**src/rtl/slot_alloc_pkg.sv**
```systemverilog
// Shared definitions for the slot allocator: FSM state encoding and the default pool size.
package slot_alloc_pkg;

  localparam int unsigned DEFAULT_NUM_SLOTS = 16;

  typedef enum logic [1:0] {
    ST_INIT  = 2'd0,
    ST_RUN   = 2'd1,
    ST_FLUSH = 2'd2
  } state_e;

endpackage

```
**src/rtl/slot_allocator_lzc.sv**
```systemverilog
// Leading/trailing zero counter. MODE=0 counts trailing zeros (index of lowest set bit),
// MODE=1 counts leading zeros. cnt_o is 0 when the input is all zeros; empty_o flags that case.
module lzc #(
  parameter int unsigned WIDTH     = 2,
  parameter bit          MODE      = 1'b0,
  parameter int unsigned CNT_WIDTH = (WIDTH > 1) ? $clog2(WIDTH) : 1
) (
  input  logic [WIDTH-1:0]     in_i,
  output logic [CNT_WIDTH-1:0] cnt_o,
  output logic                 empty_o
);

  if (MODE == 1'b0) begin : g_trailing
    // Scan from the top down so the lowest set bit is the last one to win.
    always_comb begin
      cnt_o = '0;
      for (int i = int'(WIDTH) - 1; i >= 0; i--) begin
        cnt_o = in_i[i] ? CNT_WIDTH'(i) : cnt_o;
      end
    end
  end else begin : g_leading
    // Scan from the bottom up so the highest set bit is the last one to win.
    always_comb begin
      cnt_o = '0;
      for (int i = 0; i < int'(WIDTH); i++) begin
        cnt_o = in_i[i] ? CNT_WIDTH'(int'(WIDTH) - 1 - i) : cnt_o;
      end
    end
  end

  assign empty_o = ~|in_i;

endmodule

```
**src/rtl/slot_allocator.sv**
```systemverilog
// Free-list allocator: offers the lowest free slot over valid/ready, accepts returns on a
// separate port, detects illegal frees and supports a one-cycle global flush.
module slot_allocator
  import slot_alloc_pkg::*;
#(
  parameter int unsigned NUM_SLOTS = DEFAULT_NUM_SLOTS,
  parameter int unsigned IDX_W     = $clog2(NUM_SLOTS),
  parameter int unsigned CNT_W     = $clog2(NUM_SLOTS + 1)
) (
  input  logic             clk_i,
  input  logic             rst_ni,
  output logic             alloc_valid_o,
  input  logic             alloc_ready_i,
  output logic [IDX_W-1:0] alloc_idx_o,
  input  logic             free_valid_i,
  input  logic [IDX_W-1:0] free_idx_i,
  output logic             free_ready_o,
  input  logic             flush_i,
  output logic             flush_done_o,
  output logic [CNT_W-1:0] used_cnt_o,
  output logic             full_o,
  output logic             err_o
);

  state_e               state_r;
  state_e               state_nxt_s;
  logic [NUM_SLOTS-1:0] bitmap_r;
  logic [NUM_SLOTS-1:0] bitmap_nxt_s;
  logic [CNT_W-1:0]     used_cnt_r;
  logic [CNT_W-1:0]     used_cnt_nxt_s;
  logic                 err_r;
  logic                 err_nxt_s;
  logic                 flush_done_r;

  logic [IDX_W-1:0]     lzc_cnt_s;
  logic                 lzc_empty_s;
  logic                 run_s;
  logic                 alloc_fire_s;
  logic                 free_fire_s;
  logic                 free_in_range_s;
  logic                 free_legal_s;
  logic [NUM_SLOTS-1:0] alloc_mask_s;
  logic [NUM_SLOTS-1:0] free_mask_s;

  lzc #(
    .WIDTH    (NUM_SLOTS),
    .MODE     (1'b0),
    .CNT_WIDTH(IDX_W)
  ) u_lzc (
    .in_i   (bitmap_r),
    .cnt_o  (lzc_cnt_s),
    .empty_o(lzc_empty_s)
  );

  assign run_s         = (state_r == ST_RUN);
  assign alloc_valid_o = run_s && !lzc_empty_s && !flush_i;
  assign alloc_idx_o   = lzc_cnt_s;
  assign free_ready_o  = run_s && !flush_i;
  assign full_o        = lzc_empty_s;
  assign used_cnt_o    = used_cnt_r;
  assign err_o         = err_r;
  assign flush_done_o  = flush_done_r;

  assign alloc_fire_s    = alloc_valid_o && alloc_ready_i;
  assign free_fire_s     = free_valid_i && free_ready_o;
  assign alloc_mask_s    = NUM_SLOTS'(1'b1) << alloc_idx_o;
  assign free_mask_s     = NUM_SLOTS'(1'b1) << free_idx_i;
  // Out-of-range indices shift the mask to zero, so the range test must stand on its own.
  assign free_in_range_s = ({1'b0, free_idx_i} < (IDX_W + 1)'(NUM_SLOTS));
  assign free_legal_s    = free_fire_s && free_in_range_s && ((bitmap_r & free_mask_s) == '0);

  // Next-state logic of the INIT/RUN/FLUSH controller.
  always_comb begin
    state_nxt_s = state_r;
    case (state_r)
      ST_INIT:  state_nxt_s = ST_RUN;
      ST_RUN:   state_nxt_s = flush_i ? ST_FLUSH : ST_RUN;
      ST_FLUSH: state_nxt_s = ST_RUN;
      default:  state_nxt_s = ST_INIT;
    endcase
  end

  // Next bitmap, occupancy and error; a freed bit tested against the pre-alloc bitmap
  // makes freeing the slot being allocated in the same cycle a double free.
  always_comb begin
    bitmap_nxt_s   = bitmap_r;
    used_cnt_nxt_s = used_cnt_r;
    err_nxt_s      = 1'b0;
    if (state_r == ST_FLUSH) begin
      bitmap_nxt_s   = '1;
      used_cnt_nxt_s = '0;
    end else begin
      bitmap_nxt_s = (bitmap_r & ~(alloc_fire_s ? alloc_mask_s : '0))
                   | (free_legal_s ? free_mask_s : '0);
      err_nxt_s    = free_fire_s && !free_legal_s;
      case ({alloc_fire_s, free_legal_s})
        2'b10:   used_cnt_nxt_s = used_cnt_r + CNT_W'(1'b1);
        2'b01:   used_cnt_nxt_s = used_cnt_r - CNT_W'(1'b1);
        default: used_cnt_nxt_s = used_cnt_r;
      endcase
    end
  end

  // State, bitmap, counter and pulse registers.
  always_ff @(posedge clk_i or negedge rst_ni) begin
    if (!rst_ni) begin
      state_r      <= ST_INIT;
      bitmap_r     <= '1;
      used_cnt_r   <= '0;
      err_r        <= 1'b0;
      flush_done_r <= 1'b0;
    end else begin
      state_r      <= state_nxt_s;
      bitmap_r     <= bitmap_nxt_s;
      used_cnt_r   <= used_cnt_nxt_s;
      err_r        <= err_nxt_s;
      flush_done_r <= (state_r == ST_FLUSH);
    end
  end

endmodule

```
**config.mk**
```make
export PLATFORM = asap7
export DESIGN_NAME = slot_allocator
export DESIGN_NICKNAME = d
export VERILOG_FILES = /design/src/rtl/slot_alloc_pkg.sv /design/src/rtl/slot_allocator_lzc.sv /design/src/rtl/slot_allocator.sv
export SDC_FILE = /design/constraint.sdc
export NUM_CORES = 1
export LEC_CHECK = 0
export BUFFER_PORTS_ARGS = -buffer_cell BUFx2_ASAP7_75t_R
export CAP_MARGIN = 0
export CELL_PAD_IN_SITES_DETAIL_PLACEMENT = 1
export CELL_PAD_IN_SITES_GLOBAL_PLACEMENT = 2
export CORE_AREA = 1 1 9.4 9.6
export CORNER = TC
export CTS_CLUSTER_DIAMETER = 25
export CTS_CLUSTER_SIZE = 40
export DETAILED_ROUTE_END_ITERATION = 10
export DIE_AREA = 0 0 10.4 10.6
export GPL_TIMING_DRIVEN = 0
export PLACE_DENSITY = 0.88
export SLEW_MARGIN = 40
export SYNTH_ARGS = -nofsm -noshare
export SYNTH_HDL_FRONTEND = slang
export SYNTH_HIERARCHICAL = 1
export SYNTH_MINIMUM_KEEP_SIZE = 0
export SYNTH_SLANG_ARGS = --single-unit
```
**constraint.sdc**
```tcl
# times in ps, capacitances in fF
create_clock -name clk_i -period 1358 [get_ports clk_i]
set_input_delay 271.6 -clock clk_i [delete_from_list [all_inputs] [get_ports clk_i]]
set_output_delay 271.6 -clock clk_i [all_outputs]
set_load 1 [all_outputs]
```
# Word-level counts from Yosys, hierarchy flattened
# Cells that the tools add are included.
# Widths: inputs -> output; s select.
dict set report op_classes {
  n_addsub 2
  eq_ne 4
  n_shift 2
  muxes 24
  n_bitwise 4
  n_reduce_logical 15
}
# cell count
set op_table {}
lappend op_table {{$mux 4} 16}
lappend op_table {{$mux 16} 3}
lappend op_table {{$and 16x16->16} 2}
lappend op_table {{$shl 1x4->16 const A} 2}
lappend op_table {{$logic_not 16->1} 1}
lappend op_table {{$not 16->16} 1}
lappend op_table {{$or 16x16->16} 1}
lappend op_table {{$reduce_or 16->1} 1}
lappend op_table {{$pmux 5 s2} 1}
lappend op_table {{$logic_and 1x1->1} 7}
lappend op_table {{$add 5x1->5 const B} 1}
lappend op_table {{$mux 5} 1}
lappend op_table {{$sub 5x1->5 const B} 1}
lappend op_table {{$eq 2x1->1 const B} 2}
lappend op_table {{$eq 2x2->1 const B} 2}
lappend op_table {{$pmux 2 s2} 1}
lappend op_table {{$logic_not 1->1} 3}
lappend op_table {{$reduce_bool 3->1} 1}
lappend op_table {{$logic_not 2->1} 1}
lappend op_table {{$mux 2} 1}
lappend op_table {{$reduce_or 2->1} 1}
lappend op_table {{$mux 1} 1}
dict set report word_totals {
  reg_bits 25
}

# Longest topological paths before layout
# Gate-level depths: netlist of run 1.
dict set report depth {
  ltp_word 22
  mapped_depth 15
}

# By module
# Netlist of run 1, hierarchy kept.
# mod instances cells_per_inst area_per_inst_um2 seq_area_each_um2
set modules_own_cells {}
lappend modules_own_cells {slot_allocator 1 196 24.859 9.477}
lappend modules_own_cells {lzc 1 37 3.120 0.000}

# Worst setup path before layout of run 1
# Ideal clock, no wire load.
dict set report synth_path {
  path_type {input-to-reg}
  from {input port free_idx_i[2]}
  to {register used_cnt_r[3] (netlist: used_cnt_o[3])}
  arrival_time_ps 597.8
  required_time_ps 1339.0
  slack_ps 741.2
  path_stages 12
  cell_sequence {BUFx6f INVx4 OR5x1 OA211x2 NAND3x1 OR3x1 BUFx6f FAx1 FAx1 AND4x2 OA21x2 AO31x2}
}
dict set report synth_via {
  elab_chain_len 7
  elab_cells_between_ends 9
}
# element line_no
set synth_rtl {}
lappend synth_rtl {{start, declared} slot_allocator.sv:16} ;# input logic [IDX_W-1:0] free_idx_i,
lappend synth_rtl {{$shl 1x4->16 (*)} slot_allocator.sv:67} ;# assign free_mask_s = NUM_SLOTS'(1'b1) << free_idx_i;
lappend synth_rtl {{$and 16x16->16 (*)} slot_allocator.sv:70} ;# assign free_legal_s = free_fire_s && free_in_range_s && ((bitmap_r & free_mask_s) == '0);
lappend synth_rtl {{$logic_not 16->1 (*)} slot_allocator.sv:70}
lappend synth_rtl {{$logic_and 1x1->1 (*)} slot_allocator.sv:70}
lappend synth_rtl {{$eq 2x1->1 or $eq 2x2->1 (tied branches)} slot_allocator.sv:96} ;# case ({alloc_fire_s, free_legal_s})
lappend synth_rtl {{$pmux 5 s2} slot_allocator.sv:96}
lappend synth_rtl {{$mux 5} slot_allocator.sv:89} ;# if (state_r == ST_FLUSH) begin
lappend synth_rtl {{end signal, assigned} slot_allocator.sv:115} ;# used_cnt_r <= used_cnt_nxt_s;
lappend synth_rtl {{end, declared} slot_allocator.sv:29} ;# logic [CNT_W-1:0] used_cnt_r;
# Mark *: on every way between the ends. The rest lies on a longest branch, timed or not.
# A chain may end at the register's enable or synchronous reset.

# Worst setup path after layout of run 1
dict set report layout_path {
  from {input port flush_i}
  to {output port alloc_valid_o}
}
dict set report layout_via {
  elab_chain_len 2
}
# element line_no
set layout_rtl {}
lappend layout_rtl {{start, declared} slot_allocator.sv:18} ;# input logic flush_i,
lappend layout_rtl {{$logic_not 1->1} slot_allocator.sv:56} ;# assign alloc_valid_o = run_s && !lzc_empty_s && !flush_i;
lappend layout_rtl {{$logic_and 1x1->1} slot_allocator.sv:56}
lappend layout_rtl {{end, declared} slot_allocator.sv:12} ;# output logic alloc_valid_o,
# No other way between the ends.

==> results of run 1 <==
sequential cells by signal, summed over array words and instances (netlist names):
signal        count
err_o             1
used_cnt_o        5
state_r           2
bitmap_r         16
flush_done_o      1
worst max-delay path, cell delays in order:
cell    delay [ps]
BUFx2           18
INVx1           12
AND3x1          29
BUFx6f          20
AND2x2          19
BUFx2           18
where the power goes:
| group | internal (mW) | total (mW) | leakage, nW | switching, mW |
|---|---|---|---|---|
| registers | 0.0248 | 0.0279 | 4.75 | 0.00316 |
| clock network | 0.00302 | 0.00965 | 0.273 | 0.00663 |
| logic | 0.0150 | 0.0357 | 19.9 | 0.0207 |
| total | 0.0428 | 0.0733 | 24.9 | 0.0305 |
layer usage:
layer,wire length [um],global-route usage,vias to the layer above
M5,16,0.0181,0
M2,281,0.176,1233
M6,0,0,0
M1,-,-,861
M4,41,0.00943,20
M3,319,0.155,104
M7,0,0,-
cells in the final DEF (no fill, tap or decap), types with 2 or more instances in the layout:
cell type and n:
BUFx2 25, BUFx6f 6, OR5x1 3, AO221x2 3, AND4x1 4, AO21x1 23
AND2x2 7, AO221x1 4, AND3x1 21, OAI21x1 5, OA211x2 8, AO21x2 4
INVx1 48, OR4x1 3, DFFASRHQNx1 25, AND4x2 2, NAND2x1 19, AOI211x1 2
INVx2 2, OR3x1 11, FAx1 2, OA21x2 6, TIEHIx1 25, AOI21x1 3
NOR2x1 10
final cells by class:
type                    count  area, um2
inverters                  51       2.30
plain buffers               7      0.948
repair buffers             20       1.46
multi-input cells         149       15.2
clock buffers               4      0.292
flip-flops and latches     25       9.48
fillers                   546       37.5
well taps                  62       1.81
tie cells                  25       1.09
kinds of logic after synthesis:
| logic type | count (synthesis) | share of synthesized area |
|---|---|---|
| AOI/OAI and AO/OA | 61 | 0.243 |
| adders and majority gates | 2 | 0.0146 |
| buffers and inverters | 58 | 0.116 |
| DFF | 25 | 0.339 |
| other | 1 | 0.00156 |
| and+or+nand+nor | 86 | 0.286 |
through the flow:
stage,instance area (um2),cells
6_report,32.6,343
5_1_grt,32.6,343
4_1_cts,32.6,343
3_5_place_dp,32.3,339
3_3_place_gp,32.3,339
2_1_floorplan,29.0,257
how the worst max path moves through the flow:
stage | from | endpoint | depth (start not counted)
2_1_floorplan | free_idx_i[2] | used_cnt_o[3] | 12
3_3_place_gp | free_idx_i[3] | used_cnt_o[3] | 14
3_5_place_dp | free_idx_i[3] | used_cnt_o[3] | 14
4_1_cts | flush_i | alloc_valid_o | 6
5_1_grt | flush_i | alloc_valid_o | 6
6_report | flush_i | alloc_valid_o | 6
==> out/qor.yml, run 1 <==
status:
  status: "completed"
worst_setup_path:
  crit_type: "in -> out"
  rrSetupSlack_ps: 814
  worstPathMaxFanout: 5
  timing.rr.start: "bitmap_r[13]"
  required_ps: 1086
  critPathCaptureType: "output port"
  arrival_ps: 390
  r2r_end: "used_cnt_o[3]"
  reg2reg_depth: 15
  cp-start-kind: "input port"
synthesis:
  async_flop_share: 1.00
  synth_top_area_cell: "DFFASRHQNx1"
  netlist_area_um2: 28.0
  ys_ff_latch: 25
  ys.flop_type: "DFFASRHQNx1"
  synth.area.top_cells: "DFFASRHQNx1 (34%), INVx1 (7.5%), AO21x1 (7.2%), AND3x1 (6.6%), NAND2x1 (5.9%)"
  yosys.cell_types.count: 35
  synth_top_area_frac: 0.339
  synth_cells: 233
  seq_area_frac_synth: 0.339
  ys_warn_count: 33
  netlist_top_cells_count: "INVx1 (48), DFFASRHQNx1 (25), AO21x1 (23)"
  avgSynthCellArea_um2: 0.120
  synth_most_common_cell: "INVx1"
place:
  gp_congestion: 0.539
  dp_hpwl_um: 522
  post-place-ws_ps: 694
  port_buffers: 20
clocking:
  clockRootBuffer: "BUFx2"
  cts.clk_slew.worst_paths_ps: 42
  ctsHoldBuffers: 0
  post-cts-setup-buffers: 0
  numCtsBuffers: 3
  cts_sinks: 25
  cts_tree: "built"
  insertion_delay_ps: 51
  clk_path_buf_depth: 2
  htree_levels: 1
  cts-resized-gates: 0
global_route:
  grt_pass1_wl_um: 1030
  gr-total-overflow: 0
  grt_max_degree: 26
  globalRouteTotalUtil: 0.0742
  grt_pass1_vias: 2162
sta:
  fmax_ghz: 1.51
  slew_headroom: 0.562
  worst_pin_slew_ps: 140
  hold_slack_ps: 71.2
  fin_crit_ps: 661
  setup_tns_ps: 0
  hold_violations: 0
  final-setup-viol-count: 0
  skew_ps: 4.57
  worst_slack_ps: 697
  rsz0062_at_grt: "no"
  finalCritPeriodShare: 0.487
  slew_violations: 0
detailed_routing:
  drc_errors: 0
  drtIter0Drc: 69
  wire_per_inst_um: 1.92
  finalWirelength_um: 659
  ant_nets: 0
  vias: 2218
  drt-vias-per-instance: 6.47
  first_pass_iters: 4
hold_path:
  hp-class: "reg -> reg"
  worst_hold_path.endpoint: "bitmap_r[15]"
  hold_depth: 2
  hp-start: "bitmap_r[15]"
power_and_ir_drop:
  power_density_nw_per_um2: 2250
  leakage_nw: 24.9
  p_total_mw: 0.0733
  ir_worst_vdd_mv: 0.414
cells_and_area:
  num_antenna_cells: 0
  area.growth.synth_to_final_pct: 16.5
  drive_gt1_frac: 0.249
  nets: 293
  final_core_util: 0.465
die:
  fp.dieArea_um2: 110
  dieHeight_um: 10.6
  ioPinCount: 23
  core_area_um2: 70.1
  start_util: 0.399
  die_x_um: 10.4
  rows: 31
run:
  max-cap-violations: 0
Power figures use the tool's default switching activity.
==> run 2, diff against run 1 <==
--- a/config.mk
+++ b/config.mk
@@ -9,14 +9,14 @@
 export CAP_MARGIN = 0
 export CELL_PAD_IN_SITES_DETAIL_PLACEMENT = 1
 export CELL_PAD_IN_SITES_GLOBAL_PLACEMENT = 2
-export CORE_AREA = 1 1 9.4 9.6
+export CORE_AREA = 1 1 9.7 9.9
 export CORNER = TC
 export CTS_CLUSTER_DIAMETER = 25
 export CTS_CLUSTER_SIZE = 40
 export DETAILED_ROUTE_END_ITERATION = 10
-export DIE_AREA = 0 0 10.4 10.6
+export DIE_AREA = 0 0 10.7 10.9
 export GPL_TIMING_DRIVEN = 0
-export PLACE_DENSITY = 0.88
+export PLACE_DENSITY = 0.83
 export SLEW_MARGIN = 40
 export SYNTH_ARGS = -nofsm -noshare
 export SYNTH_HDL_FRONTEND = slang
==> constraint.sdc (replaced) <==
# times in ps, capacitances in fF
create_clock -name clk_i -period 620 [get_ports clk_i]
set_input_delay 124 -clock clk_i [delete_from_list [all_inputs] [get_ports clk_i]]
set_output_delay 124 -clock clk_i [all_outputs]
set_load 1 [all_outputs]
==> run 2 against run 1 <==
Critical path depth rose by 9. Cell count rose by 0.58%. First-iteration DRC count fell by 29%. Worst hold slack improved by 1.2 ps. Via count fell by 1.1%. Clock power rose by 120%. Register-to-register slack got worse by 730 ps. Design area rose by 0.18%. Non-clock buffer count did not move. Critical path type is now reg -> reg. Highest routed layer unchanged.
==> out/qor.yml, run 2 (synthesis results as in run 1) <==
status:
  status: "completed"  # unchanged
sta:
  fin_crit_ps: 534
  rsz0062_at_grt: "no"  # unchanged
  slew_headroom: 0.563  # was 0.562
  final-setup-viol-count: 0  # unchanged
  hold_violations: 0  # unchanged
  worst_pin_slew_ps: 140  # about the same
  slew_violations: 0  # unchanged
  finalCritPeriodShare: 0.862
  setup_tns_ps: 0  # unchanged
  fmax_ghz: 1.87
  skew_ps: 5.01  # was 4.57 ps
worst_setup_path:
  cpMaxStageDelayCell: "DFFASRHQNx1"  # was AND3x1
  worstPathMaxFanout: 7  # was 5
  cp_common_cell: "INVx1"  # was BUFx2
  path_cells: "INVx1 -> OR4x1 -> OR5x1 -> OR3x1 -> INVx2 -> INVx1 -> AND3x1 -> OR3x1 -> BUFx6f -> FAx1 -> FAx1 -> INVx1 -> OA211x2 -> OA21x2 -> AO31x2"  # was BUFx2 -> INVx1 -> AND3x1 -> BUFx6f -> AND2x2 -> BUFx2
  crit_path_max_incr_delay_ps: 76  # was 29 ps
  crit_family: "simple AND/OR/NAND/NOR gates"  # was buffers and inverters
  critPathBufInv: 5  # was 4
  critPathCaptureType: "flip-flop"  # was output port
  path_depth: 15  # was 6
  arrival_ps: 574  # was 390 ps
  reg2reg_depth: 15  # unchanged
  required_ps: 660  # was 1086 ps
  cp-start-kind: "flip-flop"  # was input port
  crit_type: "reg -> reg"  # was in -> out
detailed_routing:
  finalWirelength_um: 654  # was 659 um
  drt-vias-per-instance: 6.36  # was 6.47
  drtIter0Drc: 49  # was 69
  wl_m4_um: 58  # was 41 um
  drc_errors: 0  # unchanged
  wl_m2_um: 241  # was 281 um
  wire_per_inst_um: 1.90  # was 1.92 um
  ant_nets: 0  # unchanged
  vias: 2193  # was 2218
  first_pass_iters: 3  # was 4
  m3RoutedLength_um: 342  # was 319 um
run:
  max-cap-violations: 0  # unchanged
die:
  start_util: 0.375  # was 0.399
  ioPinCount: 23  # unchanged
  core_area_um2: 74.6  # was 70.1 um2
  die_x_um: 10.7  # was 10.4 um
  dieHeight_um: 10.9  # was 10.6 um
  fp.dieArea_um2: 117  # was 110 um2
  rows: 32  # was 31
cells_and_area:
  area.growth.synth_to_final_pct: 16.7  # was 16.5%
  drive_gt1_frac: 0.249  # unchanged
  fillers: 546  # unchanged
  layout_commonest_cell: "INVx1"  # unchanged
  num_antenna_cells: 0  # unchanged
  top_register: "bitmap_r"  # unchanged
  largest_reg_flops: 16  # unchanged
  nets: 293  # unchanged
  layout_common_cells: "INVx1 (48), BUFx2 (25), DFFASRHQNx1 (25), TIEHIx1 (25), AO21x1 (23)"  # unchanged
global_route:
  grt_pass1_wl_um: 1050  # was 1030 um
  gr-total-overflow: 0  # unchanged
  globalRouteTotalUtil: 0.0715  # was 0.0742
  grt_pass1_vias: 2155  # was 2162
  grt_max_degree: 26  # unchanged
clocking:
  post-cts-setup-buffers: 0  # unchanged
  numCtsBuffers: 3  # unchanged
  clk_path_buf_depth: 2  # unchanged
  cts_tree: "built"  # unchanged
  cts-resized-gates: 0  # unchanged
  clockRootBuffer: "BUFx2"  # unchanged
  cts.clk_slew.worst_paths_ps: 44  # was 42 ps
  htree_levels: 1  # unchanged
  cts_sinks: 25  # unchanged
  insertion_delay_ps: 51  # about the same
  ctsHoldBuffers: 0  # unchanged
place:
  dp_hpwl_um: 530  # was 522 um
  port_buffers: 20  # unchanged
  gp_congestion: 0.524  # was 0.539
power_and_ir_drop:
  leakage_nw: 24.9  # unchanged
  power_density_nw_per_um2: 4930  # was 2250 nW/um2
  p_total_mw: 0.161  # was 0.0733 mW
  ir_worst_vdd_mv: 1.12  # was 0.414 mV
hold_path:
  hp-class: "reg -> reg"  # unchanged
  hold_depth: 1  # was 2
==> run 2: cell counts in the layout (fill, tap and decap cells not counted) <==
Identical to the previous run, type by type.
==> run 2: final timing paths <==
| kind | slack [ps] | from | endpoint |
|---|---|---|---|
| max in group asynchronous | 464 | rst_ni | bitmap_r[3] |
| min reg2reg | 72 | state_r[1] | state_r[1] |
| max | 86 | bitmap_r[14] | used_cnt_o[3] |
| min | 72 | state_r[1] | state_r[1] |
| min in group asynchronous | 88 | rst_ni | flush_done_o |
| max reg2reg | 86 | bitmap_r[14] | used_cnt_o[3] |
==> run 2: area by class of cell <==
type | instances | area (um2) | area share
clock buffer | 4 | 0.292 | 0.00893
inverter | 51 | 2.30 | 0.0706
buffer | 7 | 0.948 | 0.0290
tap | 64 | 1.87 | 0.0572
tie | 25 | 1.09 | 0.0335
multi-input combinational | 149 | 15.2 | 0.466
timing repair buffer | 20 | 1.46 | 0.0447
sequential | 25 | 9.48 | 0.290
==> run 2: layer usage <==
metal  global-route usage  share of wire
M7                      0              0
M2                  0.159           0.37
M6                      0              0
M4                 0.0159          0.089
M3                  0.155           0.52
M5                 0.0138          0.017
==> run 2: worst reg2reg max path, stage by stage (launching register included) <==
cell and delay, ps:
DFFASRHQNx1 76, INVx1 23, OR4x1 42, OR5x1 53, OR3x1 36, INVx2 12
INVx1 11, AND3x1 31, OR3x1 38, BUFx6f 22, FAx1 40, FAx1 42
INVx1 21, OA211x2 30, OA21x2 21, AO31x2 23
==> run 2: power breakdown <==
group / internal (mW) / leakage [nW] / switching, mW
registers: 0.0542 / 4.75 / 0.00697
clock network: 0.00662 / 0.273 / 0.0149
logic: 0.0328 / 19.9 / 0.0454
==> run 2: through the flow <==
step	setup WS (ps)	area (um2)	instances	hold slack, ps	utilization
global route	67.1	32.6	345	75.4	0.437
finish	85.7	32.6	345	72.3	0.437
CTS	85.9	32.6	345	72.5	0.437
detailed placement	90.2	32.4	341	74.4	0.433
floorplan	135	29.0	257	70.3	-
global placement	92.1	32.4	341	74.2	0.433
==> run 3, diff against run 2 <==
--- a/config.mk
+++ b/config.mk
@@ -9,14 +9,15 @@
 export CAP_MARGIN = 0
 export CELL_PAD_IN_SITES_DETAIL_PLACEMENT = 1
 export CELL_PAD_IN_SITES_GLOBAL_PLACEMENT = 2
-export CORE_AREA = 1 1 9.7 9.9
+export CORE_AREA = 1 1 9.6 9.8
 export CORNER = TC
+export CTS_BUF_LIST = BUFx4_ASAP7_75t_R BUFx8_ASAP7_75t_R
 export CTS_CLUSTER_DIAMETER = 25
 export CTS_CLUSTER_SIZE = 40
 export DETAILED_ROUTE_END_ITERATION = 10
-export DIE_AREA = 0 0 10.7 10.9
+export DIE_AREA = 0 0 10.6 10.8
 export GPL_TIMING_DRIVEN = 0
-export PLACE_DENSITY = 0.83
+export PLACE_DENSITY_LB_ADDON = 0.1
 export SLEW_MARGIN = 40
 export SYNTH_ARGS = -nofsm -noshare
 export SYNTH_HDL_FRONTEND = slang
==> run 3 against run 2 <==
Total power grew 3.7%. Maximum frequency is essentially flat. Clock power grew 24%. Flip-flop and latch count is the same. Global-route usage grew 0.41 points.
==> out/qor.yml, run 3 (synthesis results as in run 1) <==
cells_and_area:
  drive_gt1_frac: 0.249  # unchanged
  area.growth.synth_to_final_pct: 17.1  # was 16.7%
  layout_commonest_cell: "INVx1"  # unchanged
  top_register: "bitmap_r"  # unchanged
  final_core_util: 0.444  # was 0.437
  largest_reg_flops: 16  # unchanged
  layout_common_cells: "INVx1 (48), DFFASRHQNx1 (25), TIEHIx1 (25)"  # was INVx1 (48), BUFx2 (25), DFFASRHQNx1 (25), TIEHIx1 (25), AO21x1 (23)
  nets: 293  # unchanged
  num_antenna_cells: 0  # unchanged
clocking:
  clk_path_buf_depth: 2  # unchanged
  cts_tree: "built"  # unchanged
  cts-resized-gates: 0  # unchanged
  htree_levels: 1  # unchanged
  insertion_delay_ps: 55  # was 51 ps
  numCtsBuffers: 3  # unchanged
  post-cts-setup-buffers: 0  # unchanged
  cts.clk_slew.worst_paths_ps: 28  # was 44 ps
  cts_sinks: 25  # unchanged
  clockRootBuffer: "BUFx4"  # was BUFx2
  ctsHoldBuffers: 0  # unchanged
die:
  ioPinCount: 23  # unchanged
  dieHeight_um: 10.8  # was 10.9 um
  die_x_um: 10.6  # was 10.7 um
  core_area_um2: 73.7  # was 74.6 um2
  fp.dieArea_um2: 114  # was 117 um2
  start_util: 0.380  # was 0.375
  rows: 32  # unchanged
hold_path:
  hp-start: "state_r[1]"  # unchanged
  hp-class: "reg -> reg"  # unchanged
place:
  dp_hpwl_um: 536  # was 530 um
  post-place-ws_ps: 89.6  # was 90.2 ps
  port_buffers: 20  # unchanged
  gp_congestion: 0.522  # was 0.524
detailed_routing:
  drc_errors: 0  # unchanged
  top_layer_used: "M5"  # unchanged
  ant_nets: 0  # unchanged
  m3RoutedLength_um: 369  # was 342 um
  finalWirelength_um: 683  # was 654 um
  drt-vias-per-instance: 6.52  # was 6.36
  drtIter0Drc: 76  # was 49
  first_pass_iters: 4  # was 3
  wl_m2_um: 254  # was 241 um
  wire_per_inst_um: 1.98  # was 1.90 um
  wl_m4_um: 48  # was 58 um
  vias: 2250  # was 2193
global_route:
  grt_max_degree: 26  # unchanged
  gr-total-overflow: 0  # unchanged
  globalRouteTotalUtil: 0.0756  # was 0.0715
  grt_pass1_vias: 2172  # was 2155
  grt_pass1_wl_um: 1070  # was 1050 um
sta:
  worst_slack_ps: 85.2  # was 85.7 ps
  fin_crit_ps: 535  # was 534 ps
  finalCritPeriodShare: 0.863  # was 0.862
  rsz0062_at_grt: "no"  # unchanged
  skew_ps: 3.46  # was 5.01 ps
  hold_violations: 0  # unchanged
  slew_violations: 0  # unchanged
  slew_headroom: 0.564  # was 0.563
  setup_tns_ps: 0  # unchanged
  fmax_ghz: 1.87  # about the same
  final-setup-viol-count: 0  # unchanged
  worst_pin_slew_ps: 139  # was 140 ps
power_and_ir_drop:
  leakage_nw: 25.1  # was 24.9 nW
  ir_worst_vdd_mv: 1.58  # was 1.12 mV
  power_density_nw_per_um2: 5100  # was 4930 nW/um2
worst_setup_path:
  crit_type: "reg -> reg"  # unchanged
  critPathLaunch: "bitmap_r[13]"  # was bitmap_r[14]
  cp-start-kind: "flip-flop"  # unchanged
  arrival_ps: 576  # was 574 ps
  timing.rr.start: "bitmap_r[13]"  # was bitmap_r[14]
  critPathCaptureType: "flip-flop"  # unchanged
  required_ps: 661  # was 660 ps
  worstPathMaxFanout: 7  # unchanged
run:
  max-cap-violations: 0  # unchanged
status:
  status: "completed"  # unchanged
run 3: layout make-up:
cell class / instances / area, um2
Sequential cell: 25 / 9.48
Tie cell: 25 / 1.09
Tap cell: 64 / 1.87
Inverter: 51 / 2.30
Buffer: 7 / 0.948
Fill cell: 529 / 41.0
Multi-Input combinational cell: 149 / 15.2
Clock buffer: 4 / 0.408
Timing Repair Buffer: 20 / 1.46
run 3: report_power, final:
group	internal, mW	switching [mW]
logic	0.0328	0.0457
clock network	0.0117	0.0150
registers	0.0545	0.00731
run 3: final timing paths:
kind | end | cells past startpoint | slack, ps
max | used_cnt_o[3] | 15 | 85
min | state_r[1] | 1 | 73
max reg2reg | used_cnt_o[3] | 15 | 85
min reg2reg | state_r[1] | 1 | 73
max in group asynchronous | bitmap_r[12] | 1 | 463
min in group asynchronous | used_cnt_o[0] | 1 | 86
run 3: worst max-delay path, cell delays in order (launching register included):
cell and delay, ps:
DFFASRHQNx1 75, INVx1 22, OR4x1 43, OR5x1 53, OR3x1 36, INVx2 12
INVx1 10, AND3x1 31, OR3x1 38, BUFx6f 22, FAx1 40, FAx1 42
INVx1 21, OA211x2 29, OA21x2 21, AO31x2 23
run 3: per-layer routing:
metal  track usage  vias to the layer above
M1               -                      861
M2           0.155                     1280
M3           0.179                       97
M4          0.0153                       12
M5          0.0128                        0
M6               0                        0
M7               0                        -
run 3: per-stage QoR:
step,instance area [um2],power (mW),hold WS [ps],cells
after CTS,32.8,0.168,72.6,345
after floorplan,29.0,0.123,70.3,257
after detailed placement,32.4,0.142,73.6,341
final,32.8,0.167,72.6,345
after global routing,32.8,0.174,73.8,345
after global placement,32.4,0.142,73.6,341
